**src/rtl/frame_sequencer.sv**
```systemverilog
`default_nettype none
// ============================================================================
// Module      : frame_sequencer
// Description : Host-side load-order controller. Admits weights first, then
//               whole input frames, and watches the accelerator with a watchdog.
// Revision    : 1.0 - initial release
// ============================================================================
module frame_sequencer #(
    parameter int AXI_ADDR_WIDTH = 20,
    parameter int OFFSET_OUTPUT  = 'h6_0000,
    parameter int OFFSET_RESET   = 'h6_0810,
    parameter int OFFSET_WEIGHT  = 'h6_0818,
    parameter int WEIGHT_BYTES   = 152646,
    parameter int WEIGHT_WORDS   = 19081,
    parameter int INPUT_WORDS    = 49152,
    parameter int TIMEOUT_CYCLES = 2**24
) (
    input  logic                      clk,
    input  logic                      rst_n,
    input  logic                      axi_wr_en,
    input  logic [AXI_ADDR_WIDTH-1:0] axi_wr_addr,
    input  logic [63:0]               axi_wr_data,
    input  logic [7:0]                axi_wr_strobe,
    input  logic                      acc_o_valid,
    output logic                      fwd_wr_en,
    output logic [2:0]                state,
    output logic                      weights_loaded,
    output logic [31:0]               frame_cnt,
    output logic                      irq_done,
    output logic                      err_order,
    output logic                      err_timeout
);

    localparam logic [2:0] c_st_idle   = 3'd0;
    localparam logic [2:0] c_st_load_w = 3'd1;
    localparam logic [2:0] c_st_ready  = 3'd2;
    localparam logic [2:0] c_st_stream = 3'd3;
    localparam logic [2:0] c_st_wait   = 3'd4;
    localparam logic [2:0] c_st_err    = 3'd5;

    localparam int c_wcnt_w = $clog2(WEIGHT_WORDS + 1);
    localparam int c_icnt_w = $clog2(INPUT_WORDS + 1);
    localparam int c_wd_w   = $clog2(TIMEOUT_CYCLES);

    localparam logic [c_wcnt_w-1:0] c_wcnt_full = c_wcnt_w'(WEIGHT_WORDS);
    localparam logic [c_icnt_w-1:0] c_icnt_full = c_icnt_w'(INPUT_WORDS);
    localparam logic [c_wd_w-1:0]   c_wd_last   = c_wd_w'(TIMEOUT_CYCLES - 1);

    localparam logic [31:0] c_w_lo  = 32'(OFFSET_WEIGHT);
    localparam logic [31:0] c_w_hi  = 32'(OFFSET_WEIGHT + WEIGHT_BYTES);
    localparam logic [31:0] c_i_hi  = 32'(OFFSET_OUTPUT);
    localparam logic [31:0] c_r_adr = 32'(OFFSET_RESET);

    logic [2:0]          r_state;
    logic [c_wcnt_w-1:0] r_wcnt;
    logic [c_icnt_w-1:0] r_icnt;
    logic [c_wd_w-1:0]   r_wdog;
    logic [31:0]         r_frame_cnt;
    logic                r_weights_loaded;
    logic                r_irq_done;
    logic                r_err_order;
    logic                r_err_timeout;
    logic                r_acc_valid_d;

    logic [31:0]         w_addr_ext;
    logic                w_qual;
    logic                w_is_w;
    logic                w_is_i;
    logic                w_is_r;
    logic                w_allow_w;
    logic                w_allow_i;
    logic                w_drop;
    logic                w_acc_rise;
    logic [c_wcnt_w-1:0] w_wcnt_nxt;
    logic [c_icnt_w-1:0] w_icnt_nxt;
    logic                w_unused;

    // Write classification; the weight and input windows never overlap the reset register.
    assign w_addr_ext = 32'(axi_wr_addr);
    assign w_qual     = axi_wr_en && (|axi_wr_strobe);
    assign w_is_w     = w_qual && (w_addr_ext >= c_w_lo) && (w_addr_ext < c_w_hi);
    assign w_is_i     = w_qual && (w_addr_ext < c_i_hi);
    assign w_is_r     = w_qual && (w_addr_ext == c_r_adr) && axi_wr_strobe[0] && axi_wr_data[0];

    assign w_allow_w  = (r_state == c_st_idle)  || (r_state == c_st_load_w);
    assign w_allow_i  = (r_state == c_st_ready) || (r_state == c_st_stream);
    assign w_drop     = (w_is_w && !w_allow_w) || (w_is_i && !w_allow_i);

    assign fwd_wr_en  = axi_wr_en && !w_drop;

    // A level already high when WAIT is entered is masked by the delayed copy.
    assign w_acc_rise = acc_o_valid && !r_acc_valid_d;

    assign w_wcnt_nxt = (r_state == c_st_idle)  ? c_wcnt_w'(1) : r_wcnt + 1'b1;
    assign w_icnt_nxt = (r_state == c_st_ready) ? c_icnt_w'(1) : r_icnt + 1'b1;

    assign w_unused   = ^axi_wr_data[63:1];

    always_ff @(posedge clk or negedge rst_n) begin
        if (!rst_n) begin
            r_state          <= c_st_idle;
            r_wcnt           <= '0;
            r_icnt           <= '0;
            r_wdog           <= '0;
            r_frame_cnt      <= '0;
            r_weights_loaded <= 1'b0;
            r_irq_done       <= 1'b0;
            r_err_order      <= 1'b0;
            r_err_timeout    <= 1'b0;
            r_acc_valid_d    <= 1'b0;
        end else if (w_is_r) begin
            r_state          <= c_st_idle;
            r_wcnt           <= '0;
            r_icnt           <= '0;
            r_wdog           <= '0;
            r_frame_cnt      <= '0;
            r_weights_loaded <= 1'b0;
            r_irq_done       <= 1'b0;
            r_err_order      <= 1'b0;
            r_err_timeout    <= 1'b0;
            r_acc_valid_d    <= 1'b0;
        end else begin
            r_acc_valid_d <= acc_o_valid;
            r_irq_done    <= 1'b0;
            if (w_drop) begin
                r_err_order <= 1'b1;
            end
            case (r_state)
                c_st_idle, c_st_load_w: begin
                    if (w_is_w) begin
                        r_wcnt <= w_wcnt_nxt;
                        if (w_wcnt_nxt == c_wcnt_full) begin
                            r_state          <= c_st_ready;
                            r_weights_loaded <= 1'b1;
                        end else begin
                            r_state <= c_st_load_w;
                        end
                    end
                end
                c_st_ready, c_st_stream: begin
                    if (w_is_i) begin
                        r_icnt <= w_icnt_nxt;
                        if (w_icnt_nxt == c_icnt_full) begin
                            r_state <= c_st_wait;
                            r_wdog  <= '0;
                        end else begin
                            r_state <= c_st_stream;
                        end
                    end
                end
                c_st_wait: begin
                    // Completion takes priority over a watchdog expiring in the same cycle.
                    if (w_acc_rise) begin
                        r_state     <= c_st_ready;
                        r_frame_cnt <= r_frame_cnt + 32'd1;
                        r_irq_done  <= 1'b1;
                    end else if (r_wdog == c_wd_last) begin
                        r_state       <= c_st_err;
                        r_err_timeout <= 1'b1;
                    end else begin
                        r_wdog <= r_wdog + 1'b1;
                    end
                end
                c_st_err: begin
                    r_state <= c_st_err;
                end
                default: begin
                    r_state <= c_st_idle;
                end
            endcase
        end
    end

    assign state          = r_state;
    assign weights_loaded = r_weights_loaded;
    assign frame_cnt      = r_frame_cnt;
    assign irq_done       = r_irq_done;
    assign err_order      = r_err_order;
    assign err_timeout    = r_err_timeout;

endmodule
`default_nettype wire
```
**config.mk**
```make
export PLATFORM = ihp-sg13g2
export DESIGN_NAME = frame_sequencer
export DESIGN_NICKNAME = d
export VERILOG_FILES = /design/src/rtl/frame_sequencer.sv
export SDC_FILE = /design/constraint.sdc
export NUM_CORES = 1
export LEC_CHECK = 0
export BUFFER_PORTS_ARGS = -buffer_cell sg13g2_buf_4
export CORE_MARGIN = 20
export CORE_UTILIZATION = 30
export CTS_CLUSTER_SIZE = 5
export DETAILED_ROUTE_END_ITERATION = 7
export PLACE_DENSITY = 0.48
export SLEW_MARGIN = 10
export SYNTH_ARGS = -nofsm -noshare
export SYNTH_HDL_FRONTEND = slang
export SYNTH_SLANG_ARGS = --single-unit
```
**constraint.sdc**
```tcl
create_clock -name clk -period 2.12 [get_ports clk]
set_clock_uncertainty 0.1 [all_clocks]
set_input_delay 0.318 -clock clk [delete_from_list [all_inputs] [get_ports clk]]
set_output_delay 0.318 -clock clk [all_outputs]
set_load 0.005 [all_outputs]
```
==> reports/qor.yml, run 1 <==
hold_ws_ns: 0.0939
drv_fanout: 1
fin_tns_setup_ns: 0
end_kind: "output port"
synth.most_common_cell: "dfrbpq_1"
drive_gt1_frac: 0.153
antenna_found_initial: 0
max_slew_margin: 0.844
drt_pre_antenna_iters: 4
arrival_ns: 1.45
power_leakage_nw: 1400
path_clk_slew_ns: 0.03
synth_nets: 773
multi_input_area_um2: 5090
cts_tree: "done"
ant_nets: 0
grt_max_degree: 17
regArea_um2: 4650
io_pins: 136
tapCellCount: 0
violations: "fanout limit"
final_hold_viol_count: 0
coreArea_um2: 33700
power.density_nw_per_um2: 406
slew_violations: 0
max_clock_freq_mhz: 537
netlist.top_cell.by_area: "dfrbpq_1"
hold_class: "in -> reg"
worst_pin_slew_ns: 0.392
ir_drop_v: 0.00507
synth_seq_area_share: 0.449
avgSynthCellArea_um2: 15.3
grt_pass1_wl_um: 34300
synth_ff_type: "dfrbpq_1"
synth_common_cells: "95 x dfrbpq_1, 87 x nor2_1, 44 x a21oi_1"
ys_ff_latch: 95
crit_path_max_fanout: 4
hpwl_um: 16900
die_area_um2: 51100
fill_cells: 2173
die_y_um: 226
viasPerCell: 6.47
worst-setup-path-type: "in -> out"
synth_cells: 677
drtIter0Drc: 191
synthDominantCellAreaShare: 0.449
die_w_um: 226
syn_area_um2: 10400
start_util: 0.308
worst_ep_required_time_ns: 1.70
finalSetupViolCount: 0
cts_buffers: 17
portBuffers: 72
maxCapViolCount: 0
cts_resized: 0
grt_setup_unrepaired: "false"
clockBufferDepth: 2
holdBufCountCts: 0
grt_use_total: 0.0570
gp_congestion: 0.503
wl_per_cell_um: 27.3
yosysWarnings: 1
cts.sinks: 95
fin_crit_ns: 1.86
htreeDepth: 4
synth_area_leaders: "dfrbpq_1 45%, nor2_1 6.1%, a21o_1 4.3%"
fin_crit_sh: 0.879
drcViolationCount: 0
outcome: "finished with violations"
first_global_vias: 5250
fin_nets: 887
cp-start-kind: "primary input"
num_vias: 5108
row_count: 48
n_antenna_cell: 0
synth.distinct_cells: 36
wirelength_um: 21600
syn_to_final_growth_pct: 18.3
clkLatencyLatePin_ns: 0.31
postCtsSetupRepairBufs: 0
grt-ovfl-total: 0
cts_root_buf: "buf_8"
==> registers in the layout, indices dropped and copies added (netlist names) <==
name and count:
frame_cnt 32, r_wdog 24, r_icnt 16, r_wcnt 15, state 3, err_order 1
err_timeout 1, irq_done 1, r_acc_valid_d 1, weights_loaded 1
==> area by class of cell <==
class	instances	area share
repair buffers	139	0.128
flip-flops and latches	95	0.379
clock buffers	17	0.0610
clock inverters	1	0.000443
inverters	38	0.0169
multi-input cells	500	0.415
==> layout by cell type, fill, tap and decap left out, drive strengths merged, types with 21 or more instances in the layout <==
cell type / count
nand3: 30
a21o: 35
inv: 39
nand2: 38
nor2: 89
xnor2: 25
and2: 21
dfrbpq: 95
o21ai: 40
nor4: 23
nor3: 35
nand4: 31
buf: 156
a21oi: 47
==> kinds of logic after synthesis <==
kind of cell	after synthesis	share of synthesized area
muxes	3	0.00525
DFF	95	0.449
and+or+nand+nor	323	0.297
AOI/OAI and AO/OA	139	0.140
xor gates and xnor gates	35	0.0490
buffers and inverters	82	0.0607
==> power breakdown <==
part           internal [mW]  switching [mW]
combinational          0.234           0.254
clock                   1.13           0.556
sequential              2.68           0.129
==> layer usage <==
metal / vias up / global-route usage / wire length (um)
Metal1: 2670 / - / -
Metal4: 0 / 0.0000859 / 444
Metal3: 80 / 0.0904 / 9590
Metal5: - / 0 / 0
Metal2: 2358 / 0.143 / 11500
==> path summary, 6_finish.rpt <==
| check | start | end | slack [ns] | cells after the start |
|---|---|---|---|---|
| max in group asynchronous | rst_n | frame_cnt[17] | 1.21 | 4 |
| min in group asynchronous | rst_n | r_wdog[11] | 0.14 | 1 |
| worst min-delay path | acc_o_valid | r_acc_valid_d | 0.09 | 2 |
| worst max-delay path | axi_wr_addr[13] | fwd_wr_en | 0.26 | 8 |
| worst min register to register | err_timeout | err_timeout | 0.20 | 2 |
| worst max register to register | r_icnt[4] | r_wdog[10] | 0.38 | 7 |
==> critical path, cell delays in order <==
cell and delay, ns:
buf_4 0.06, nor4_2 0.18, nand2_1 0.09, a221oi_1 0.34, nor4_2 0.14, a21o_1 0.14
a21oi_1 0.08, buf_4 0.11
==> stage by stage <==
stage	total power, mW	instance area, um2	instances	util	setup WS, ns
2_1_floorplan	3.13	10400	677	-	0.425
3_3_place_gp	3.30	11500	772	0.342	0.231
3_5_place_dp	3.32	11500	772	0.342	0.214
4_1_cts	5.03	12300	790	0.364	0.241
5_1_grt	5.17	12300	790	0.364	0.137
6_report	4.98	12300	790	0.364	0.257
No activity file was read; power rests on OpenSTA's default activity.
==> run 2: changes to the inputs <==
- CORE_UTILIZATION: 30 -> 40
- PLACE_DENSITY: 0.48 -> 0.61
- clock period: 2.12 -> 2.3 ns (I/O delays scaled with it)
==> run 2 against run 1 <==
Effect of this change:
- the run still ends with fanout limit unresolved
- die area down 21%
- global-route usage up 1.2 points
- first-iteration DRC count up 35%
- clock power down 9%
- largest cell class unchanged
- total power down 8.2%
- cell area down 0.46%
==> reports/qor.yml, run 2 (synthesis results as in run 1) <==
grt_setup_unrepaired: "false"
clockBufferDepth: 2  # unchanged
portBuffers: 72  # unchanged
first_global_vias: 5201  # -0.93%
htreeDepth: 4  # unchanged
fin_crit_sh: 0.864
worst_ep_required_time_ns: 1.86  # +0.16 ns
path_buf_inv: 2  # unchanged
hold_class: "in -> reg"
holdBufCountCts: 0  # unchanged
slew_violations: 0  # unchanged
max_clock_freq_mhz: 503
fin_tns_setup_ns: 0  # unchanged
start_util: 0.416  # +0.108
power.density_nw_per_um2: 374  # -7.8%
syn_to_final_growth_pct: 17.8
end_kind: "output port"
num_vias: 5114  # +0.12%
grt_use_total: 0.0693  # +0.0123
viasPerCell: 6.51  # +0.76%
grt_pass1_wl_um: 33000  # -3.8%
path_clk_slew_ns: 0.03  # about the same
outcome: "finished with violations"
die_y_um: 201  # -11%
drive_gt1_frac: 0.154  # +0.000976
cpLargestDelayFamily: "simple AND/OR/NAND/NOR gates"
io_pins: 136  # unchanged
ir_drop_v: 0.00511  # +0.81%
die_area_um2: 40400  # -21%
max_stage_delay_ns: 0.39  # +0.05 ns
fin_nets: 882  # -0.56%
wirelength_um: 20300  # -5.6%
hp-start: "acc_o_valid"
cts_root_buf: "buf_8"
cp-startpoint: "axi_wr_addr[13]"
crit_path_top_delay_cell: "a221oi_1"
row_count: 41  # -15%
clkLatencyLatePin_ns: 0.30  # about the same
wl_per_cell_um: 25.9  # -5.0%
tapCellCount: 0  # unchanged
crit_path_max_fanout: 6  # +2
layout_commonest_cell: "dfrbpq_1"
cp-start-kind: "primary input"
final_hold_viol_count: 0  # unchanged
drcViolationCount: 0  # unchanged
worst-setup-path-type: "in -> out"
ant_nets: 0  # unchanged
design_area_um2: 12200  # -0.46%
reg2reg_from: "r_icnt[0]"
drv_fanout: 1  # unchanged
cts.sinks: 95  # unchanged
n_antenna_cell: 0  # unchanged
worst_pin_slew_ns: 0.439  # +0.0467 ns
grt-ovfl-total: 0  # unchanged
drtIter0Drc: 257  # +35%
cts_buffers: 17  # unchanged
die_w_um: 201  # -11%
dpl_cell_area_um2: 11500  # -0.49%
crit_chain: "buf_4 -> nor4_2 -> nand2_1 -> a221oi_1 -> nor4_2 -> or2_1 -> a21oi_1 -> buf_4"
hold_ws_ns: 0.120  # +0.0262 ns
layoutNonFillerInstCount: 785  # -0.63%
grt_max_degree: 17  # unchanged
cts_resized: 0  # unchanged
drt_pre_antenna_iters: 4  # unchanged
dp_cells: 767  # -0.65%
cts_tree: "done"
antenna_found_initial: 0  # unchanged
layout_common_cells: "95 x dfrbpq_1, 87 x nor2_1, 73 x buf_4"
fin_crit_ns: 1.99
maxCapViolCount: 0  # unchanged
gp_congestion: 0.571  # +14%
fill_cells: 1451  # -33%
max_slew_margin: 0.825  # -0.0186
postCtsSetupRepairBufs: 0  # unchanged
hpwl_um: 15800  # -6.3%
power_leakage_nw: 861  # -39%
largest_reg_flops: 32  # unchanged
violations: "fanout limit"
finalSetupViolCount: 0  # unchanged
coreArea_um2: 24900  # -26%
arrival_ns: 1.54  # +0.09 ns
[run 2: cell count changes in the layout (fill, tap and decap cells not counted)]
cell / delta
buf_8: -1
buf_1: -5
buf_2: +2
buf_4: -1
[run 2: worst register-to-register path, stage delays in order, from the launching register on]
cell and delay (ns):
dfrbpq_1 0.24, nand4_1 0.33, nor3_1 0.29, a22oi_1 0.15
a21o_1 0.20, buf_1 0.18, o21ai_1 0.13, o21ai_1 0.07
[run 2: path summary, 6_finish.rpt]
| kind | to | slack (ns) | cells after the start |
|---|---|---|---|
| min | r_acc_valid_d | 0.12 | 2 |
| max reg2reg | r_wdog[10] | 0.50 | 7 |
| max | fwd_wr_en | 0.31 | 8 |
| min reg2reg | weights_loaded | 0.19 | 2 |
| max in group asynchronous | frame_cnt[7] | 1.33 | 4 |
| min in group asynchronous | r_wdog[5] | 0.16 | 1 |
[run 2: area by class of cell]
class	count	area [um2]	share of cell area
Multi-Input combinational cell	500	5090	0.417
Timing Repair Buffer	134	1510	0.124
Sequential cell	95	4650	0.381
Clock inverter	1	5.44	0.000445
Inverter	38	207	0.0169
Clock buffer	17	749	0.0613
[run 2: routing by layer]
layer | wire (um) | track usage | part of all wire | vias up
Metal5 | 4 | 0 | 0.00020 | -
Metal4 | 526 | 0.00188 | 0.026 | 2
Metal3 | 9530 | 0.114 | 0.47 | 96
Metal2 | 10300 | 0.167 | 0.51 | 2363
Metal1 | - | - | - | 2653
[run 2: through the flow]
stage | total power [mW] | worst slack (ns) | util
2_1_floorplan | 2.88 | 0.551 | -
3_3_place_gp | 3.03 | 0.279 | 0.460
3_5_place_dp | 3.05 | 0.249 | 0.460
4_1_cts | 4.60 | 0.301 | 0.490
5_1_grt | 4.73 | 0.215 | 0.490
6_report | 4.57 | 0.313 | 0.490
[run 2: where the power goes]
| group | total (mW) | internal [mW] | switching, mW |
|---|---|---|---|
| clock | 1.54 | 1.04 | 0.497 |
| sequential | 2.58 | 2.47 | 0.115 |
| combinational | 0.452 | 0.216 | 0.235 |
| total | 4.57 | 3.73 | 0.847 |
==> run 3: changes to the inputs <==
- ABC_AREA: unset -> 1
- PLACE_DENSITY: 0.61 -> 0.72
==> run 3 against run 2 <==
Effect of this change:
- the run ends with fanout limit, setup timing unresolved
- synthesized area is 11% lower
- wire length is 3.7% lower
- hold slack better by 0.025 ns
- first-iteration DRC count is 21% higher
- worst setup slack worse by 0.42 ns
- critical path type is now reg -> reg
- highest routed layer unchanged
==> reports/qor.yml, run 3 <==
power.density_nw_per_um2: 330  # -12%
yosysWarnings: 1  # unchanged
grt_pass1_wl_um: 30300  # -8.1%
final_hold_viol_count: 0  # unchanged
clockBufferDepth: 2  # unchanged
synth_ff_type: "dfrbpq_1"
synth_common_cells: "114 x inv_1, 95 x dfrbpq_1, 91 x nand2_1"
die_y_um: 192  # -4.4%
grt_max_degree: 17  # unchanged
first_global_vias: 5002  # -3.8%
slew_violations: 0  # unchanged
drt_pre_antenna_iters: 5  # +1
grt_use_total: 0.0694  # +0.000132
synth_nets: 746  # -3.5%
cts_buffers: 17  # unchanged
wl_per_cell_um: 22.4  # -14%
ant_nets: 0  # unchanged
max_slew_margin: 0.873  # +0.0483
layout_commonest_cell: "buf_1"
drtIter0Drc: 312  # +21%
crit_path_top_delay_cell: "dfrbpq_2"
tapCellCount: 0  # unchanged
synthDominantCellAreaShare: 0.502  # +0.0539
max_clock_freq_mhz: 415  # -18%
multi_input_area_um2: 4030  # -21%
worst_pin_slew_ns: 0.318  # -0.121 ns
outcome: "finished with violations"
n_antenna_cell: 0  # unchanged
crit_path_max_fanout: 4  # -2
hold_class: "in -> reg"
synth.most_common_cell: "inv_1"
post-route-util: 0.551  # +0.0609
worst-setup-path-type: "reg -> reg"
coreArea_um2: 22400  # -10%
row_count: 39  # -4.9%
violations: "fanout limit, setup timing"
holdBufCountCts: 0  # unchanged
ys_ff_latch: 95  # unchanged
cts_tree: "done"
synth_cells: 650  # -4.0%
die_w_um: 192  # -4.4%
drive_gt1_frac: 0.194  # +0.0399
hpwl_um: 14800  # -6.3%
io_pins: 136  # unchanged
path_clk_slew_ns: 0.03  # about the same
htreeDepth: 4  # unchanged
drcViolationCount: 0  # unchanged
num_vias: 5177  # +1.2%
path_common_cell: "nor3_2"
drv_fanout: 1  # unchanged
crit_chain: "nand3_1 -> nor3_2 -> nand4_1 -> nor3_2 -> nand4_1 -> nor3_2 -> nand4_1 -> nor3_2 -> nand4_1 -> buf_2 -> nor2_2 -> nand2_2 -> nor3_2 -> buf_1 -> nand2_1 -> nand3_1 -> o21ai_1"
fin_nets: 973  # +10%
avgSynthCellArea_um2: 14.3  # -7.0%
viasPerCell: 5.91  # -9.3%
arrival_ns: 2.49  # +0.95 ns
netlist.top_cell.by_area: "dfrbpq_1"
die_area_um2: 36900  # -8.6%
fin_ws_ns: -0.110  # -0.423 ns
portBuffers: 72  # unchanged
cpLargestDelayFamily: "simple AND/OR/NAND/NOR gates"
regArea_um2: 4670  # +0.27%
cts_root_buf: "buf_8"
worst_ep_required_time_ns: 2.38  # +0.52 ns
layout_common_cells: "132 x buf_1, 110 x inv_1, 88 x dfrbpq_1"
grt_setup_unrepaired: "true"
fin_crit_ns: 2.41  # +0.423 ns
syn_area_um2: 9260  # -11%
hold_ws_ns: 0.145  # +0.0246 ns
max_stage_delay_ns: 0.20  # -0.19 ns
path_buf_inv: 2  # unchanged
largest_reg_flops: 32  # unchanged
grt-ovfl-total: 0  # unchanged
antenna_found_initial: 0  # unchanged
finalPower_mw: 4.07  # -11%
syn_to_final_growth_pct: 33.1
fin_crit_sh: 1.05  # +0.184
finalSetupViolCount: 6  # +6
maxCapViolCount: 0  # unchanged
clkLatencyLatePin_ns: 0.30  # about the same
cts.sinks: 95  # unchanged
fill_cells: 1221  # -16%
start_util: 0.414  # -0.00208
cp-start-kind: "flop"
power_leakage_nw: 712  # -17%
synth_area_leaders: "dfrbpq_1 50%, o21ai_1 7.3%, nand2_1 7.1%"
end_kind: "flop"
gp_congestion: 0.493  # -14%
synth.distinct_cells: 32  # -11%
synth_seq_area_share: 0.502  # +0.0539
wirelength_um: 19600  # -3.7%
ir_drop_v: 0.0122  # +140%
-- run 3: area by class of cell --
type	instances	area share
Inverter	117	0.0540
Timing Repair Buffer	218	0.179
Clock buffer	17	0.0608
Multi-Input combinational cell	428	0.327
Clock inverter	1	0.000442
Sequential cell	95	0.379
-- run 3: logic make-up after synthesis --
| family | synth area share |
|---|---|
| buf+inv | 0.0803 |
| flops | 0.502 |
| compound gates | 0.131 |
| xor+xnor | 0.0188 |
| simple gates | 0.267 |
-- run 3: path summary, 6_finish.rpt --
check,from,end,slack [ns],cells past startpoint
worst min-delay path,acc_o_valid,r_acc_valid_d,0.14,3
min in group asynchronous,rst_n,frame_cnt[21],0.30,2
worst max register to register,frame_cnt[2],frame_cnt[28],-0.11,17
max in group asynchronous,rst_n,frame_cnt[2],1.30,4
worst max-delay path,frame_cnt[2],frame_cnt[28],-0.11,17
worst min register to register,r_wdog[6],r_wdog[6],0.20,2
-- run 3: power breakdown --
group	internal [mW]	total [mW]	switching (mW)
sequential	2.26	2.30	0.0396
clock	1.04	1.52	0.477
combinational	0.112	0.248	0.135
total	3.41	4.07	0.652
-- run 3: through the flow --
stage | setup TNS (ns) | worst slack, ns | cell area, um2 | instances
floorplan | 0 | 0.0788 | 9260 | 650
global route | -3.25 | -0.294 | 12300 | 876
global placement | 0 | 0.0389 | 10900 | 808
CTS | 0 | 0.00635 | 11800 | 826
finish | -0.396 | -0.110 | 12300 | 876
detailed placement | -0.345 | -0.0765 | 10900 | 808
-- run 3: per-layer routing --
| layer | GRT usage | up-vias | wire [um] |
|---|---|---|---|
| Metal5 | 0 | - | 4 |
| Metal4 | 0.00268 | 2 | 1000 |
| Metal3 | 0.101 | 183 | 7490 |
| Metal2 | 0.184 | 2310 | 11100 |
| Metal1 | - | 2682 | - |
-- run 3: tightest hold or removal path, delay by kind of cell --
family / cells / cell delay (ns)
and+or+nand+nor: 1 / 0.04
buffers and inverters: 2 / 0.12
-- run 3: what timing repair did --
action	in CTS	in global routing
setup buffers	0	51
gates cloned	0	0
resized for setup	13	48
pin swaps	5	44
setup endpoints to repair	22	37
endpoints found under the hold margin	0	0
